==> config.mk <==
export PLATFORM = ihp-sg13g2
export DESIGN_NAME = scan_index_gen
export DESIGN_NICKNAME = d
export VERILOG_FILES = /design/src/rtl/scan_index_gen.sv
export SDC_FILE = /design/constraint.sdc
export NUM_CORES = 1
export LEC_CHECK = 0
export BUFFER_PORTS_ARGS = -buffer_cell sg13g2_buf_2
export CORE_MARGIN = 22
export CORE_UTILIZATION = 35
export DETAILED_ROUTE_END_ITERATION = 7
export PLACE_DENSITY_LB_ADDON = 0.2
export SLEW_MARGIN = 20
export SYNTH_ARGS = -nofsm -noshare
export SYNTH_HDL_FRONTEND = slang
export SYNTH_SLANG_ARGS = --single-unit
==> constraint.sdc <==
create_clock -name clk -period 2.2 [get_ports clk]
set_clock_uncertainty 0.15 [all_clocks]
set_input_delay 0.11 -clock clk [delete_from_list [all_inputs] [get_ports clk]]
set_output_delay 0.11 -clock clk [all_outputs]
set_load 0.02 [all_outputs]
==> src/rtl/scan_index_gen.sv <==
// scan_index_gen: circular channel scanner. It walks the enabled bits of
// chan_en, presents one 3-bit index at a time with a valid/ready handshake,
// and can insert a programmable dwell after each accepted index. Every output
// comes straight from a flop.
module scan_index_gen #(
   parameter int DWELL_W = 4
) (
   input  logic               clk,
   input  logic               rst_n,
   input  logic               start,
   input  logic               stop,
   input  logic [7:0]         chan_en,
   input  logic [DWELL_W-1:0] dwell,
   output logic [2:0]         idx_out,
   output logic               idx_valid,
   input  logic               idx_ready,
   output logic               busy,
   output logic               wrap,
   output logic               empty_err
);

   typedef enum logic [1:0] {
      S_IDLE,
      S_SEEK,
      S_PRESENT,
      S_HOLD
   } state_t;

   state_t             state_q, state_d;
   logic [2:0]         idx_q, idx_d;
   logic [2:0]         last_q, last_d;
   logic [DWELL_W-1:0] cnt_q, cnt_d;
   logic               stop_pend_q, stop_pend_d;
   logic               valid_q, valid_d;
   logic               busy_q, busy_d;
   logic               wrap_q, wrap_d;
   logic               empty_q, empty_d;
   logic [2:0]         sel;

   // First enabled channel found walking upward from 'from', wrapping 7 -> 0.
   // When no bit is set the result is unused (callers check chan_en first).
   function automatic logic [2:0] next_index(input logic [7:0] en,
                                             input logic [2:0] from);
      logic [2:0] cand;
      logic       found;
      next_index = from;
      found      = 1'b0;
      for (int k = 0; k < 8; k++) begin
         cand = from + 3'(k);
         if (!found && en[cand]) begin
            next_index = cand;
            found      = 1'b1;
         end
      end
   endfunction

   assign sel       = next_index(chan_en, last_q + 3'd1);
   assign idx_out   = idx_q;
   assign idx_valid = valid_q;
   assign busy      = busy_q;
   assign wrap      = wrap_q;
   assign empty_err = empty_q;

   // Next-state, datapath and registered-output computation.
   always_comb begin
      state_d     = state_q;
      idx_d       = idx_q;
      last_d      = last_q;
      cnt_d       = cnt_q;
      stop_pend_d = stop_pend_q;
      wrap_d      = 1'b0;
      empty_d     = 1'b0;

      case (state_q)
         S_IDLE: begin
            // start together with stop is treated as no request at all
            if (start && !stop) begin
               if (chan_en != 8'h00) state_d = S_SEEK;
               else                  empty_d = 1'b1;
            end
         end
         S_SEEK: begin
            if (stop) begin
               state_d = S_IDLE;
            end else if (chan_en == 8'h00) begin
               state_d = S_IDLE;
               empty_d = 1'b1;
            end else begin
               idx_d   = sel;
               last_d  = sel;
               wrap_d  = (sel <= last_q);
               state_d = S_PRESENT;
            end
         end
         S_PRESENT: begin
            // A stop here must not strand the presented index, so remember it
            // and act on it once the transfer happens.
            stop_pend_d = stop_pend_q | stop;
            if (idx_ready) begin
               if (stop_pend_q || stop) begin
                  state_d = S_IDLE;
               end else if (dwell != '0) begin
                  cnt_d   = dwell;
                  state_d = S_HOLD;
               end else begin
                  state_d = S_SEEK;
               end
            end
         end
         S_HOLD: begin
            cnt_d = cnt_q - DWELL_W'(1);
            if (stop)                         state_d = S_IDLE;
            else if (cnt_q <= DWELL_W'(1))    state_d = S_SEEK;
         end
         default: state_d = S_IDLE;
      endcase

      // Every return to IDLE restarts the scan from channel 0 next time.
      if (state_d == S_IDLE && state_q != S_IDLE) begin
         stop_pend_d = 1'b0;
         last_d      = 3'd7;
         cnt_d       = '0;
      end

      valid_d = (state_d == S_PRESENT);
      busy_d  = (state_d != S_IDLE);
   end

   // State and output registers with asynchronous reset.
   always_ff @(posedge clk or negedge rst_n) begin
      if (!rst_n) begin
         state_q     <= S_IDLE;
         idx_q       <= 3'd0;
         last_q      <= 3'd7;
         cnt_q       <= '0;
         stop_pend_q <= 1'b0;
         valid_q     <= 1'b0;
         busy_q      <= 1'b0;
         wrap_q      <= 1'b0;
         empty_q     <= 1'b0;
      end else begin
         state_q     <= state_d;
         idx_q       <= idx_d;
         last_q      <= last_d;
         cnt_q       <= cnt_d;
         stop_pend_q <= stop_pend_d;
         valid_q     <= valid_d;
         busy_q      <= busy_d;
         wrap_q      <= wrap_d;
         empty_q     <= empty_d;
      end
   end

endmodule
# Word-level counts from Yosys, hierarchy flattened
# Index checks and enable logic that the tools add are counted.
dict set report totals {
  out_inout_bits 7
  reg_bits 17
}
dict set report op_classes {
  n_lt_le_gt_ge 10
  n_bitwise 3
  n_eq_ne 9
  addsub 9
  muxes 59
  reduce_logical 31
}
# op n
set op_table {}
lappend op_table {{$mux W3} 11}
lappend op_table {{$lt A3 B4 Y1 const B} 8}
lappend op_table {{$bmux W1 S3} 8}
lappend op_table {{$mux W1} 24}
lappend op_table {{$mux W2} 9}
lappend op_table {{$mux W4} 4}
lappend op_table {{$add A3 B3 Y3 const B} 4}
lappend op_table {{$logic_and A1 B1 Y1} 9}
lappend op_table {{$ne A3 B3 Y1 const B} 3}
lappend op_table {{$logic_not A1 Y1} 8}
lappend op_table {{$logic_not A8 Y1} 1}
lappend op_table {{$pmux W2 S4} 1}
lappend op_table {{$pmux W4 S2} 1}
lappend op_table {{$reduce_bool A2 Y1} 4}
lappend op_table {{$reduce_bool A8 Y1} 1}
lappend op_table {{$add A3 B1 Y3 const B} 2}
lappend op_table {{$add A3 B2 Y3 const B} 2}
lappend op_table {{$eq A2 B2 Y1 const B} 3}
lappend op_table {{$reduce_and A3 Y1} 2}
lappend op_table {{$le A4 B1 Y1 const B} 1}
lappend op_table {{$logic_not A2 Y1} 2}
lappend op_table {{$ne A2 B1 Y1 const B} 2}
lappend op_table {{$reduce_and A4 Y1} 1}
lappend op_table {{$reduce_bool A4 Y1} 1}
lappend op_table {{8 further kinds} 9}

# Longest topological paths before layout
# Gate-level depths: netlist (run 1).
dict set report depth {
  word_depth 29
  ltp_mapped 12
}

# Worst setup path after synthesis (run 1)
# No wires, ideal clock.
dict set report synth_path {
  kind {reg2reg}
  startpoint {reg last_q[0]}
  endpoint {reg wrap_q, in the netlist wrap}
  setup_time_ns 0.116
  path_slack_ns 0.311
  path_stages_with_launch 12
  synth_period_minus_slack_ns 1.889
  t_arrival_ns 1.623
  required_ns 1.934
  n_path_buf 2
  path_cell_list {dfrbpq_1 > buf_8 > and2_2 > xnor2_1 > mux2_2 > buf_8 > nand2b_1 > a221oi_1 > o21ai_1 > a21o_1 > a221oi_1 > or3_1}
}
dict set report synth_via {
  elab_chain_cells 29
  elab_cells_between_ends 56
}
# element line
set synth_rtl {}
lappend synth_rtl {{from (decl)} 31} ;# logic [2:0] last_q, last_d;
lappend synth_rtl {{from (signal assigned)} 144} ;# last_q <= last_d;
lappend synth_rtl {{branches (longest 25 deep; another with $add A3 B1 Y3)} n/a}
lappend synth_rtl {{$le A3 B3 Y1 (*)} 91} ;# wrap_d = (sel <= last_q);
lappend synth_rtl {{$mux W1 (*)} 85} ;# end else if (chan_en == 8'h00) begin
lappend synth_rtl {{$mux W1 (*)} 83} ;# if (stop) begin
lappend synth_rtl {{$mux W1 (*)} 74} ;# case (state_q)
lappend synth_rtl {{net wrap_d} 36} ;# logic wrap_q, wrap_d;
lappend synth_rtl {{to (signal assigned)} 149} ;# wrap_q <= wrap_d;
lappend synth_rtl {{to (decl)} 36}
# Mark *: on every way through the listed nets, which the timed path passes. The select of a mux whose other input is x is not followed.
# A chain may end at the register's enable or synchronous reset.

# Worst setup path after layout (run 1)
dict set report layout_path {
  startpoint {reg last_q[1]}
  endpoint {reg wrap_q, in the netlist wrap}
}
# Same word-level chain as after synthesis.

==> flow_metrics.env, run 1 <==
export IMPL_drv_fanout=0
export IMPL_synthMuxAreaShare=0.1691
export IMPL_ys_ff_latch=17
export IMPL_dieArea_sq_um=20020
export IMPL_yosys_top_cells_count="o21ai_1, a21oi_1, nor2_1"
export IMPL_crit_slowest_cell="or4_1"
export IMPL_synthFlopType="dfrbpq_1"
export IMPL_num_io_pins=24
export IMPL_initialDrtViolationCount=109
export IMPL_worst_pin_slew_ns=0.2801
export IMPL_start_util=0.3630
export IMPL_synth_top_area_share=0.2504
export IMPL_clkPwrFrac=0.074
export IMPL_overflow=0
export IMPL_ys_warn_count=1
export IMPL_syn2layout_area_growth_pct=13.48
export IMPL_ant_nets=0
export IMPL_hold_path_class="input pin to flip-flop"
export IMPL_finalCritPeriodShare=0.9270
export IMPL_rsz0062_at_grt="no"
export IMPL_antenna_cells=0
export IMPL_antenna_found_initial=0
export IMPL_core_area_sq_um=9163
export IMPL_clock_latency_ns=0.19
export IMPL_dp_hpwl_microns=5662
export IMPL_path_max_fanout=8
export IMPL_grt_pass1_vias=1897
export IMPL_grt_start_max_net_pins=9
export IMPL_use_metal4=0
export IMPL_yosysSeqAreaShare=0.2504
export IMPL_combPwrFrac=0.629
export IMPL_postSynthNetCount=252
export IMPL_power_switching_share=0.4061
export IMPL_crit_path_max_incr_delay_ns=0.25
export IMPL_clockRootBuffer="buf_4"
export IMPL_report_final_setup_viol=0
export IMPL_synth_area_sq_um=3326
export IMPL_path_buf_inv=3
export IMPL_row_count=25
export IMPL_crit_arrival_ns=1.96
export IMPL_yosys_top_cells_area="dfrbpq_1, mux4_1, o21ai_1"
export IMPL_synth_simple_area_share=0.2521
export IMPL_critPathTopFamily="simple AND/OR/NAND/NOR gates"
export IMPL_syn_inst=235
export IMPL_max_freq_mhz=490.4
export IMPL_grtUsagemetal3=0.07861
export IMPL_via_per_inst=6.357
export IMPL_grtUsagemetal2=0.1319
export IMPL_cap_violations=0
export IMPL_die_h_microns=141.5
export IMPL_status="completed"
export IMPL_path_class="flip-flop to flip-flop"
export IMPL_power_switching_w=0.0009303
export IMPL_cp_required_ns=2.12
export IMPL_post_drt_wl_per_cell_microns=24.30
export IMPL_synth_comb_area_leader="simple AND/OR/NAND/NOR gates"
export IMPL_fin_nets=307
export IMPL_slew_violations=0
export IMPL_pwr_share_seq=0.297
export IMPL_dieWidth_microns=141.5
export IMPL_grt_total_usage=0.05097
export IMPL_grt_busiest_layer="Metal2"
export IMPL_critPathLaunchType="flip-flop"
export IMPL_synth_compound_area_frac=0.2193
export IMPL_dr_pass1_iters=4
export IMPL_vias=1850
export IMPL_finalHoldViolCount=0
export IMPL_fin_crit_ns=2.039
export IMPL_tritoncts="done"
export IMPL_cts_buffers=5
export IMPL_peakVddDrop_mv=2.943
export IMPL_io_buffer_count=23
export IMPL_end_kind="flip-flop"
export IMPL_synth_xor_area_share=0.01746
export IMPL_drive_gt1_frac=0.1340
export IMPL_grt_pass1_wl_microns=11750
export IMPL_setup_ws_ns=0.1607
export IMPL_power_leakage_nw=350.7
export IMPL_tapCellCount=0
export IMPL_gp_congestion=0.4905
export IMPL_cp_cell_sequence="buf_2 -> buf_1 -> mux4_1 -> mux2_1 -> or4_1 -> or3_1 -> a21oi_2 -> inv_1 -> a21o_1 -> a221oi_1 -> or3_1"
export IMPL_cts_buffer_depth=2
export IMPL_clock_sinks=17
export IMPL_ys_types=33
export IMPL_crit_top_cell="or3_1"
export IMPL_h_tree_depth=2
export IMPL_p_int_w=0.001360
export IMPL_tns_ns=0
export IMPL_yosys_area_top_type="dfrbpq_1"
export IMPL_pre_cts_ws_ns=0.09096
export IMPL_slew_headroom=0.8883
export IMPL_path_clk_slew_ns=0.04
export IMPL_yosysMostFrequentCell="o21ai_1"
export IMPL_syn_area_per_cell_sq_um=14.15
export IMPL_p_per_area_nw_per_um2=607.0
export IMPL_drc=0
export IMPL_wl_microns=7071
## metrics by stage
step	hold slack (ns)	area [sq um]	power, W	util	cells
floorplan	0.03031	3326	0.001825	-	235
global placement	0.1319	3558	0.002104	0.3883	275
detailed placement	0.1325	3558	0.002091	0.3883	275
CTS	0.03435	3745	0.002276	0.4087	289
global route	0.04302	3774	0.002466	0.4119	291
finish	0.03482	3774	0.002291	0.4119	291
## flip-flops by register name (all words and copies together), names as in the netlist
| name | count |
|---|---|
| stop_pend_q | 1 |
| state_q | 2 |
| idx_out | 3 |
| last_q | 3 |
| cnt_q | 4 |
| idx_valid | 1 |
| busy | 1 |
| wrap | 1 |
| empty_err | 1 |
## tightest hold or removal path, cell delays in order
cell	delay (ns)
buf_2	0.06
nor2b_1	0.07
a21oi_1	0.05
o21ai_1	0.05
## what timing repair did
action / in CTS / in global routing
endpoints found under the setup margin: 0 / 3
setup buffers: 0 / 2
hold buffers: 6 / 0
resized for setup: 0 / 3
hold endpoints to repair: 7 / 0
## worst paths after layout
kind,startpoint,end,slack [ns],cells after the start
max,last_q[1]$_DFFE_PN1P_,wrap$_DFF_PN0_,0.16,11
min,dwell[2],cnt_q[2]$_DFFE_PN0P_,0.03,4
max reg2reg,last_q[1]$_DFFE_PN1P_,wrap$_DFF_PN0_,0.16,11
min reg2reg,idx_out[0]$_DFFE_PN0P_,idx_out[0]$_DFFE_PN0P_,0.14,2
max in group asynchronous,rst_n,wrap$_DFF_PN0_,1.25,3
min in group asynchronous,rst_n,cnt_q[1]$_DFFE_PN0P_,0.35,2
## cells in the final DEF, fill, tap and decap left out, drive strengths merged, types with 9 or more instances in the layout
cell type	netlist	final
mux4	9	9
dfrbpq	17	17
nand2	12	12
a21oi	26	26
inv	13	16
buf	16	63
nor3	12	12
mux2	12	12
o21ai	32	32
nor2	20	20
and2	9	9
## cell type report
type	instances	area [sq um]
fillers	602	5389
repair buffers	64	580.6
inverters	13	70.76
clock inverters	3	16.33
clock buffers	5	72.58
multi-input cells	189	2199
flip-flops and latches	17	834.6
## power by group through the flow
stage                     Clock, W  Combinational (W)  Sequential (W)
after detailed placement         0            0.00141        0.000685
after global placement           0            0.00142        0.000687
after global routing      0.000183            0.00159        0.000696
final                     0.000170            0.00144        0.000681
after CTS                 0.000174            0.00142        0.000682
after floorplan                  0            0.00115        0.000672
## layer usage
metal	up-vias	wire (microns)
Metal5	-	0
Metal4	0	126
Metal3	24	3044
Metal2	842	3901
Metal1	984	-
## logic make-up (layout without fill, tap and decap cells)
group,count (synthesis),after routing
buffers and inverters,29,85
AND/OR/NAND/NOR,91,91
multiplexers,21,21
XOR/XNOR,4,4
AO/OA/AOI/OAI,73,73
flip-flops,17,17
No activity file was read; power rests on OpenSTA's default activity.
==> run 2: changes to the inputs <==
--- a/config.mk
+++ b/config.mk
@@ -8,6 +8,7 @@
 export BUFFER_PORTS_ARGS = -buffer_cell sg13g2_buf_2
 export CORE_MARGIN = 22
 export CORE_UTILIZATION = 35
+export CTS_BUF_LIST = sg13g2_buf_8 sg13g2_buf_16
 export DETAILED_ROUTE_END_ITERATION = 7
 export PLACE_DENSITY_LB_ADDON = 0.2
 export SLEW_MARGIN = 20
==> run 2 against run 1 <==
Effect of this change: critical path depth is the same; die area stayed put; routed wire length shrank 1.7%; utilization decreased by 0.67 points; sequential power barely moved; critical endpoint unchanged; largest cell class unchanged.
==> flow_metrics.env, run 2 (synthesis gave the netlist of run 1 again) <==
export IMPL_status="completed"
export IMPL_dp_hpwl_microns=5662
export IMPL_wl_metal3_microns=3013
export IMPL_gp_congestion=0.4905
export IMPL_final_cell_mix="o21ai_1, buf_1, a21oi_1, buf_2, nor2_1"
export IMPL_slew_headroom=0.8846
export IMPL_fin_crit_ns=2.036
export IMPL_top_register="cnt_q"
export IMPL_critPathLaunchType="flip-flop"
export IMPL_path_class="flip-flop to flip-flop"
export IMPL_grt_start_max_net_pins=9
export IMPL_crit_top_cell="a221oi_1"
export IMPL_finalCritPeriodShare=0.9256
export IMPL_placed_area_sq_um=3558
export IMPL_fillers=605
export IMPL_max_freq_mhz=491.1
export IMPL_final_common_cell="o21ai_1"
export IMPL_start_util=0.3630
export IMPL_rsz0062_at_grt="no"
export IMPL_fin_nets=300
export IMPL_wl_microns=6952
export IMPL_antenna_cells=0
export IMPL_dr_pass1_iters=4
export IMPL_row_count=25
export IMPL_cp_cell_sequence="buf_2 -> buf_1 -> mux4_1 -> mux2_1 -> or4_1 -> nor4_1 -> a221oi_1 -> o21ai_1 -> a21o_1 -> a221oi_1 -> or3_1"
export IMPL_h_tree_depth=2
export IMPL_clock_latency_ns=0.14
export IMPL_path_max_fanout=8
export IMPL_worst_pin_slew_ns=0.2894
export IMPL_metal2Wirelength_microns=3726
export IMPL_whs_ns=0.02731
export IMPL_finalHoldViolCount=0
export IMPL_dieArea_sq_um=20020
export IMPL_end_kind="flip-flop"
export IMPL_drive_gt1_frac=0.1338
export IMPL_design_area_sq_um=3712
export IMPL_syn2layout_area_growth_pct=11.62
export IMPL_crit_slowest_cell="or4_1"
export IMPL_clockRootBuffer="buf_8"
export IMPL_cap_violations=0
export IMPL_dr_wl_metal4_microns=212
export IMPL_post_drt_wl_per_cell_microns=24.48
export IMPL_peakVddDrop_mv=4.608
export IMPL_path_buf_inv=2
export IMPL_tns_ns=0
export IMPL_grt_pass1_vias=1888
export IMPL_io_buffer_count=23
export IMPL_initialDrtViolationCount=106
export IMPL_clock_sinks=17
export IMPL_report_final_setup_viol=0
export IMPL_cts_buffers=5
export IMPL_path_clk_slew_ns=0.03
export IMPL_ant_nets=0
export IMPL_crit_path_max_incr_delay_ns=0.24
export IMPL_hold_path_class="input pin to flip-flop"
export IMPL_drc=0
export IMPL_finalPower_w=0.002357
export IMPL_crit_arrival_ns=1.91
export IMPL_num_io_pins=24
export IMPL_p_per_area_nw_per_um2=634.9
export IMPL_critPathTopFamily="simple AND/OR/NAND/NOR gates"
export IMPL_dieWidth_microns=141.5
export IMPL_power_leakage_nw=354.1
export IMPL_via_per_inst=6.415
export IMPL_antenna_found_initial=0
export IMPL_cts_buffer_depth=2
export IMPL_die_h_microns=141.5
export IMPL_overflow=0
export IMPL_tapCellCount=0
export IMPL_grt_total_usage=0.05117
export IMPL_tritoncts="done"
export IMPL_core_area_sq_um=9163
export IMPL_largest_reg_flops=4
export IMPL_slew_violations=0
export IMPL_cp_required_ns=2.07
export IMPL_vias=1822
export IMPL_drv_fanout=0
export IMPL_grt_pass1_wl_microns=11760
run 2: timing repair:
item,in CTS,in global routing
endpoints found under the hold margin,1,0
endpoints found under the setup margin,0,3
resized for setup,0,2
setup buffers,0,0
hold buffers,1,0
run 2: worst paths after layout:
| path | from | to | slack (ns) | cells past startpoint |
|---|---|---|---|---|
| setup / recovery | last_q[1]$_DFFE_PN1P_ | wrap$_DFF_PN0_ | 0.16 | 11 |
| hold / removal | start | empty_err$_DFF_PN0_ | 0.03 | 3 |
| setup reg to reg | last_q[1]$_DFFE_PN1P_ | wrap$_DFF_PN0_ | 0.16 | 11 |
| hold reg to reg | idx_out[0]$_DFFE_PN0P_ | idx_out[0]$_DFFE_PN0P_ | 0.13 | 2 |
| max in group asynchronous | rst_n | wrap$_DFF_PN0_ | 1.57 | 2 |
| min in group asynchronous | rst_n | cnt_q[1]$_DFFE_PN0P_ | 0.04 | 1 |
run 2: worst reg2reg max path: stages (launching register included):
cell and delay, ns:
dfrbpq_1 0.19, buf_2 0.14, buf_1 0.15, mux4_1 0.18, mux2_1 0.15, or4_1 0.24
nor4_1 0.19, a221oi_1 0.08, o21ai_1 0.10, a21o_1 0.16, a221oi_1 0.04, or3_1 0.15
run 2: through the flow:
stage          instances  setup slack (ns)    util
3_5_place_dp         275           0.09096  0.3883
2_1_floorplan        235            0.3110       -
6_report             284            0.1638  0.4051
3_3_place_gp         275           0.08822  0.3883
5_1_grt              284          0.002513  0.4051
4_1_cts              284           0.07063  0.4048
run 2: layout make-up:
type	count	area (sq um)	area share
Timing Repair Buffer	57	484.4	0.1305
Clock buffer	5	117.9	0.03177
Sequential cell	17	834.6	0.2248
Inverter	13	70.76	0.01906
Clock inverter	3	16.33	0.004399
Multi-Input combinational cell	189	2188	0.5894
run 2: where the power goes:
group          switching [W]  internal, W
registers          0.0000842     0.000598
clock network      0.0000932     0.000171
logic               0.000748     0.000661
total               0.000925      0.00143
run 2: routing by layer:
layer   part of all wire  vias to the layer above  GRT usage
Metal5                 0                        -          0
Metal4             0.030                        0          0
Metal3              0.43                       33    0.07914
Metal2              0.54                      816     0.1322
Metal1                 -                      973          -
